## src/rtl/button_defs.vh

```
// Button conditioner shared definitions.
// Encodings of the press-classification state machine. Kept in a plain
// include so mode-select logic added later can decode the same values
// without pulling in the conditioner package.
`ifndef BUTTON_DEFS_VH
`define BUTTON_DEFS_VH

`define BTN_ST_IDLE  2'd0
`define BTN_ST_SHORT 2'd1
`define BTN_ST_LONG  2'd2

`endif

```

## src/rtl/button_conditioner_pkg.sv

```systemverilog
// Package for the button conditioner.
// Provides the state enum (encodings come from button_defs.vh) and a helper
// that sizes counters to $clog2 of their terminal value, never below 1 bit.
package button_conditioner_pkg;

`include "button_defs.vh"

    typedef enum logic [1:0] {
        ST_IDLE  = `BTN_ST_IDLE,
        ST_SHORT = `BTN_ST_SHORT,
        ST_LONG  = `BTN_ST_LONG
    } btn_state_e;

    function automatic int cnt_width(input int n);
        return (n <= 2) ? 1 : $clog2(n);
    endfunction

endpackage

```

## src/rtl/sync_2ff.sv

```systemverilog
// Two-flop synchronizer for a single asynchronous input bit.
// Ports:
//   clk - sampling clock
//   rst - synchronous active-high reset; both flops load RESET_VAL
//   d   - asynchronous input
//   q   - synchronized output (two clk edges of latency)
module sync_2ff #(
    parameter logic RESET_VAL = 1'b1
) (
    input  logic clk,
    input  logic rst,
    input  logic d,
    output logic q
);

    logic meta_q;
    logic sync_q;

    always_ff @(posedge clk) begin
        if (rst) begin
            meta_q <= RESET_VAL;
            sync_q <= RESET_VAL;
        end else begin
            meta_q <= d;
            sync_q <= meta_q;
        end
    end

    assign q = sync_q;

endmodule

```

## src/rtl/button_conditioner.sv

```systemverilog
// Push-button conditioner: synchronizes and debounces an active-low button,
// then classifies each press as a click or a long press.
// Ports:
//   clk           - single clock, rising edge
//   rst           - synchronous active-high reset
//   button_in     - raw asynchronous active-low button
//   pressed       - debounced level, 1 while held
//   press_pulse   - one-cycle strobe on the first cycle of pressed=1
//   release_pulse - one-cycle strobe on the first cycle of pressed=0
//   long_pulse    - one-cycle strobe when a press lasts LONG_PRESS_CYCLES
//   click_pulse   - one-cycle strobe with release_pulse when no long_pulse
//                   was issued during that press
//
// state | meaning
// IDLE  | released
// SHORT | pressed, hold counter below long threshold
// LONG  | pressed, long_pulse already issued, hold counter frozen
module button_conditioner
    import button_conditioner_pkg::*;
#(
    parameter int DEBOUNCE_CYCLES   = 1000000,
    parameter int LONG_PRESS_CYCLES = 100000000
) (
    input  logic clk,
    input  logic rst,
    input  logic button_in,
    output logic pressed,
    output logic press_pulse,
    output logic release_pulse,
    output logic long_pulse,
    output logic click_pulse
);

    localparam int DW = cnt_width(DEBOUNCE_CYCLES);
    localparam int HW = cnt_width(LONG_PRESS_CYCLES);
    localparam logic [DW-1:0] DB_LAST   = DW'(DEBOUNCE_CYCLES - 1);
    localparam logic [HW-1:0] HOLD_LAST = HW'(LONG_PRESS_CYCLES - 1);

    logic          sync_btn;
    logic          raw_sync;
    logic [DW-1:0] db_cnt_q, db_cnt_d;
    logic          pressed_q, pressed_d;
    logic          rise, fall;
    btn_state_e    state_q, state_d;
    logic [HW-1:0] hold_q, hold_d;
    logic          press_q, press_d;
    logic          release_q, release_d;
    logic          long_q, long_d;
    logic          click_q, click_d;

    // Reset value 1 = released, so a held button after reset re-debounces.
    sync_2ff #(
        .RESET_VAL(1'b1)
    ) u_sync (
        .clk(clk),
        .rst(rst),
        .d  (button_in),
        .q  (sync_btn)
    );

    assign raw_sync = ~sync_btn;

    always_comb begin
        db_cnt_d  = db_cnt_q;
        pressed_d = pressed_q;
        if (raw_sync == pressed_q) begin
            db_cnt_d = '0;
        end else if (db_cnt_q == DB_LAST) begin
            db_cnt_d  = '0;
            pressed_d = raw_sync;
        end else begin
            db_cnt_d = db_cnt_q + DW'(1);
        end
    end

    assign rise = pressed_d & ~pressed_q;
    assign fall = ~pressed_d & pressed_q;

    // The FSM reacts to the next debounced level so that state and pulses
    // change on the same edge as pressed. A fall is checked before the
    // threshold so release wins a tie with the long-press threshold.
    always_comb begin
        state_d   = state_q;
        hold_d    = hold_q;
        press_d   = 1'b0;
        release_d = 1'b0;
        long_d    = 1'b0;
        click_d   = 1'b0;
        case (state_q)
            ST_IDLE: begin
                hold_d = '0;
                if (rise) begin
                    state_d = ST_SHORT;
                    press_d = 1'b1;
                end
            end
            ST_SHORT: begin
                if (fall) begin
                    state_d   = ST_IDLE;
                    hold_d    = '0;
                    release_d = 1'b1;
                    click_d   = 1'b1;
                end else if (hold_q == HOLD_LAST) begin
                    state_d = ST_LONG;
                    long_d  = 1'b1;
                end else begin
                    hold_d = hold_q + HW'(1);
                end
            end
            ST_LONG: begin
                if (fall) begin
                    state_d   = ST_IDLE;
                    hold_d    = '0;
                    release_d = 1'b1;
                end
            end
            default: begin
                state_d = ST_IDLE;
                hold_d  = '0;
            end
        endcase
    end

    always_ff @(posedge clk) begin
        if (rst) begin
            db_cnt_q  <= '0;
            pressed_q <= 1'b0;
            state_q   <= ST_IDLE;
            hold_q    <= '0;
            press_q   <= 1'b0;
            release_q <= 1'b0;
            long_q    <= 1'b0;
            click_q   <= 1'b0;
        end else begin
            db_cnt_q  <= db_cnt_d;
            pressed_q <= pressed_d;
            state_q   <= state_d;
            hold_q    <= hold_d;
            press_q   <= press_d;
            release_q <= release_d;
            long_q    <= long_d;
            click_q   <= click_d;
        end
    end

    assign pressed       = pressed_q;
    assign press_pulse   = press_q;
    assign release_pulse = release_q;
    assign long_pulse    = long_q;
    assign click_pulse   = click_q;

endmodule

```

## config.mk

```make
export PLATFORM = ihp-sg13g2
export DESIGN_NAME = button_conditioner
export DESIGN_NICKNAME = d
export VERILOG_FILES = /design/src/rtl/button_conditioner_pkg.sv /design/src/rtl/sync_2ff.sv /design/src/rtl/button_conditioner.sv
export VERILOG_INCLUDE_DIRS = /design/src /design/src/rtl
export SDC_FILE = /design/constraint.sdc
export NUM_CORES = 1
export LEC_CHECK = 0
export ABC_AREA = 1
export ABC_CLOCK_PERIOD_IN_PS = 2170
export BUFFER_PORTS_ARGS = -buffer_cell sg13g2_buf_2
export CAP_MARGIN = 20
export CORE_AREA = 24 24 123 126
export DETAILED_ROUTE_END_ITERATION = 16
export DIE_AREA = 0 0 147 150
export PLACE_DENSITY = 0.78
export SKIP_LAST_GASP = 1
export SLEW_MARGIN = 40
export SYNTH_ARGS = -nofsm -noshare
export SYNTH_HDL_FRONTEND = slang
export SYNTH_SLANG_ARGS = --single-unit
```

## constraint.sdc

```tcl
create_clock -name clk -period 2.17 [get_ports clk]
set_input_delay 0.434 -clock clk [delete_from_list [all_inputs] [get_ports clk]]
set_output_delay 0.434 -clock clk [all_outputs]
set_load 0.005 [all_outputs]
```

==> results.json <==
{
  "use_metal4": 0,
  "cp-end-kind": "flop",
  "tightest_slew_ns": 0.235,
  "hold_path.class": "reg -> reg",
  "slew_headroom": 0.906,
  "top_usage_layer": "Metal2",
  "tap_cells": 0,
  "routed_via_density": 5.24,
  "r2r-end": "hold_q[22]",
  "ys_seq_elements": 56,
  "required_ns": 2.29,
  "wl_um": 6400,
  "drive_above_1_share": 0.105,
  "die_y_um": 150,
  "worstReg2RegStart": "hold_q[13]",
  "port_buffers": 7,
  "num_vias": 1956,
  "fin_tns_setup_ns": 0,
  "antenna_found_initial": 0,
  "clk_pin_slew_ns": 0.05,
  "metal3_usage": 0.0707,
  "rsz0062_at_grt": "no",
  "synth_area_leaders": "dfrbpq_1 (57%), nor2_1 (8.5%), nor3_1 (7.8%)",
  "ff2ff_path_depth": 12,
  "gp_congestion": 0.472,
  "irDropWorstVdd_mv": 2.26,
  "die_w_um": 147,
  "finalMaxSlewViolations": 0,
  "power_density_mw_per_mm2": 326,
  "finClkSkew_ns": 0.00436,
  "drv_fanout": 0,
  "metal4_wirelength_um": 181,
  "p_leak_uw": 0.288,
  "synth_area_mm2": 0.00479,
  "critPathLaunchType": "flop",
  "hold_viol_final": 0,
  "drcViolationCount": 0,
  "path_max_fanout": 8,
  "initial_core_util": 0.493,
  "yosysSeqAreaShare": 0.573,
  "synth_area_per_cell_um2": 16.0,
  "cp_data_arrival_time_ns": 2.04,
  "pre_cts_ws_ns": 0.239,
  "cp-endpoint": "hold_q[22]",
  "outcome": "finished, final reports clean",
  "synth-main-ff-cell": "dfrbpq_1",
  "grt_use_metal2": 0.113,
  "setup_violations": 0,
  "yosys.area.top_type": "dfrbpq_1",
  "yosysTopAreaCellShare": 0.573,
  "cts_buffers": 9,
  "synth_common_cells": "dfrbpq_1 (56), nor2_1 (56), nor3_1 (41)",
  "wire_per_inst_um": 17.1,
  "synth_cell_types": 28,
  "dieArea_mm2": 0.0221,
  "fin_util": 0.556,
  "fin_crit_ns": 1.92,
  "antenna_left": 0,
  "grt_pass1_vias": 1985,
  "grt_first_pass_wirelength_um": 11100,
  "io-pin-count": 8,
  "ctsHtreeMaxLevel": 3,
  "criticalPathCategory": "reg -> reg",
  "grt-ovfl-total": 0,
  "cts_sinks": 56,
  "total_power_uw": 1760,
  "drv_cap": 0,
  "std_cell_rows": 26,
  "fmax_mhz": 520,
  "n_antenna_cell": 0,
  "ys_warn_count": 1,
  "nFillCells": 527,
  "finalCritPeriodShare": 0.887,
  "clk_path_buf_depth": 2,
  "wl_metal3_um": 2820,
  "grt_max_degree": 9,
  "finalWorstSetupSlack_ns": 0.246,
  "dp_hpwl_um": 5070,
  "drt_iter0_drc": 131,
  "crit_path_start": "hold_q[13]",
  "groute.usage.overall": 0.0447,
  "synth_cells": 300,
  "core-area_mm2": 0.00972,
  "syn2layout_area_growth_pct": 12.9,
  "finalNetCount": 378,
  "regToRegSetupSlack_ns": 0.25,
  "cts_tree": "done",
  "clock_latency_ns": 0.23,
  "firstDrtPassIters": 4,
  "drt-metal2-wl_um": 3400,
  "cts_root_buffer": "buf_4"
}
## cells in the final DEF, fill, tap and decap left out, types with 3 or more instances in the layout
cell type / n
and2_1: 8
dfrbpq_1: 56
nand2_1: 19
buf_4: 9
nor2b_1: 7
nand3_1: 9
nor2_1: 56
nand2_2: 7
buf_1: 7
nor4_1: 5
nor3_1: 40
nand4_1: 5
buf_2: 7
tiehi: 56
a21oi_1: 12
inv_1: 38
nor2_2: 3
nor3_2: 7
o21ai_1: 7
nor2b_2: 3
nand2b_1: 4
## cell type report
| type | count | area (um2) | share of cell area |
|---|---|---|---|
| flip-flops and latches | 56 | 2740 | 0.508 |
| multi-input cells | 199 | 1790 | 0.332 |
| tie cells | 56 | 406 | 0.0752 |
| inverters | 39 | 214 | 0.0396 |
| clock buffers | 9 | 131 | 0.0242 |
| repair buffers | 14 | 114 | 0.0212 |
## flip-flops by register name (all words and copies together), names as in the netlist
name / count
pressed: 1
click_pulse: 1
u_sync.q: 1
state_q: 2
hold_q: 27
u_sync.meta_q: 1
release_pulse: 1
press_pulse: 1
long_pulse: 1
db_cnt_q: 20
## kinds of logic after synthesis
| logic type | count (synthesis) | synth area share |
|---|---|---|
| simple gates | 176 | 0.325 |
| flops | 56 | 0.573 |
| buf+inv | 44 | 0.0531 |
| compound gates | 23 | 0.0470 |
| other cells | 1 | 0.00152 |
## through the flow
stage | hold slack [ns] | std cells | cell area, um2
4_1_cts | 0.273 | 372 | 5380
3_5_place_dp | 0.262 | 363 | 5250
6_report | 0.274 | 373 | 5400
3_3_place_gp | 0.258 | 363 | 5250
5_1_grt | 0.291 | 373 | 5400
2_1_floorplan | 0.253 | 355 | 5190
## critical path: stages, from the launching register on
cell,delay [ns]
dfrbpq_1,0.21
inv_1,0.04
nor4_1,0.22
nand3_1,0.18
nor3_1,0.18
nand3_1,0.16
nand2_2,0.11
inv_2,0.11
a21oi_2,0.13
inv_1,0.13
buf_1,0.15
a21oi_1,0.09
and2_1,0.10
## metal layers
| layer | part of all wire | vias to the layer above |
|---|---|---|
| Metal5 | 0 | - |
| Metal4 | 0.028 | 0 |
| Metal3 | 0.44 | 33 |
| Metal2 | 0.53 | 812 |
| Metal1 | - | 1111 |
## worst min-delay path by stage
stage                     slack [ns]       end  cells past startpoint     startpoint
after floorplan                 0.25  u_sync.q                      1  u_sync.meta_q
after global placement          0.26  u_sync.q                      1  u_sync.meta_q
after detailed placement        0.26  u_sync.q                      1  u_sync.meta_q
after CTS                       0.27  u_sync.q                      1  u_sync.meta_q
after global routing            0.29  u_sync.q                      1  u_sync.meta_q
final                           0.27  u_sync.q                      1  u_sync.meta_q
## where the power goes
group	total [uW]	switching [uW]	internal (uW)
combinational	19.0	16.2	2.78
clock	354	201	153
sequential	1390	0.615	1390
total	1760	218	1540
## repair_timing
action / CTS / global route
setup endpoints to repair: 0 / 2
hold endpoints to repair: 0 / 0
setup buffers: 0 / 1
gates resized for setup: 0 / 2
hold buffers: 0 / 0
No activity file was read; power rests on OpenSTA's default activity.
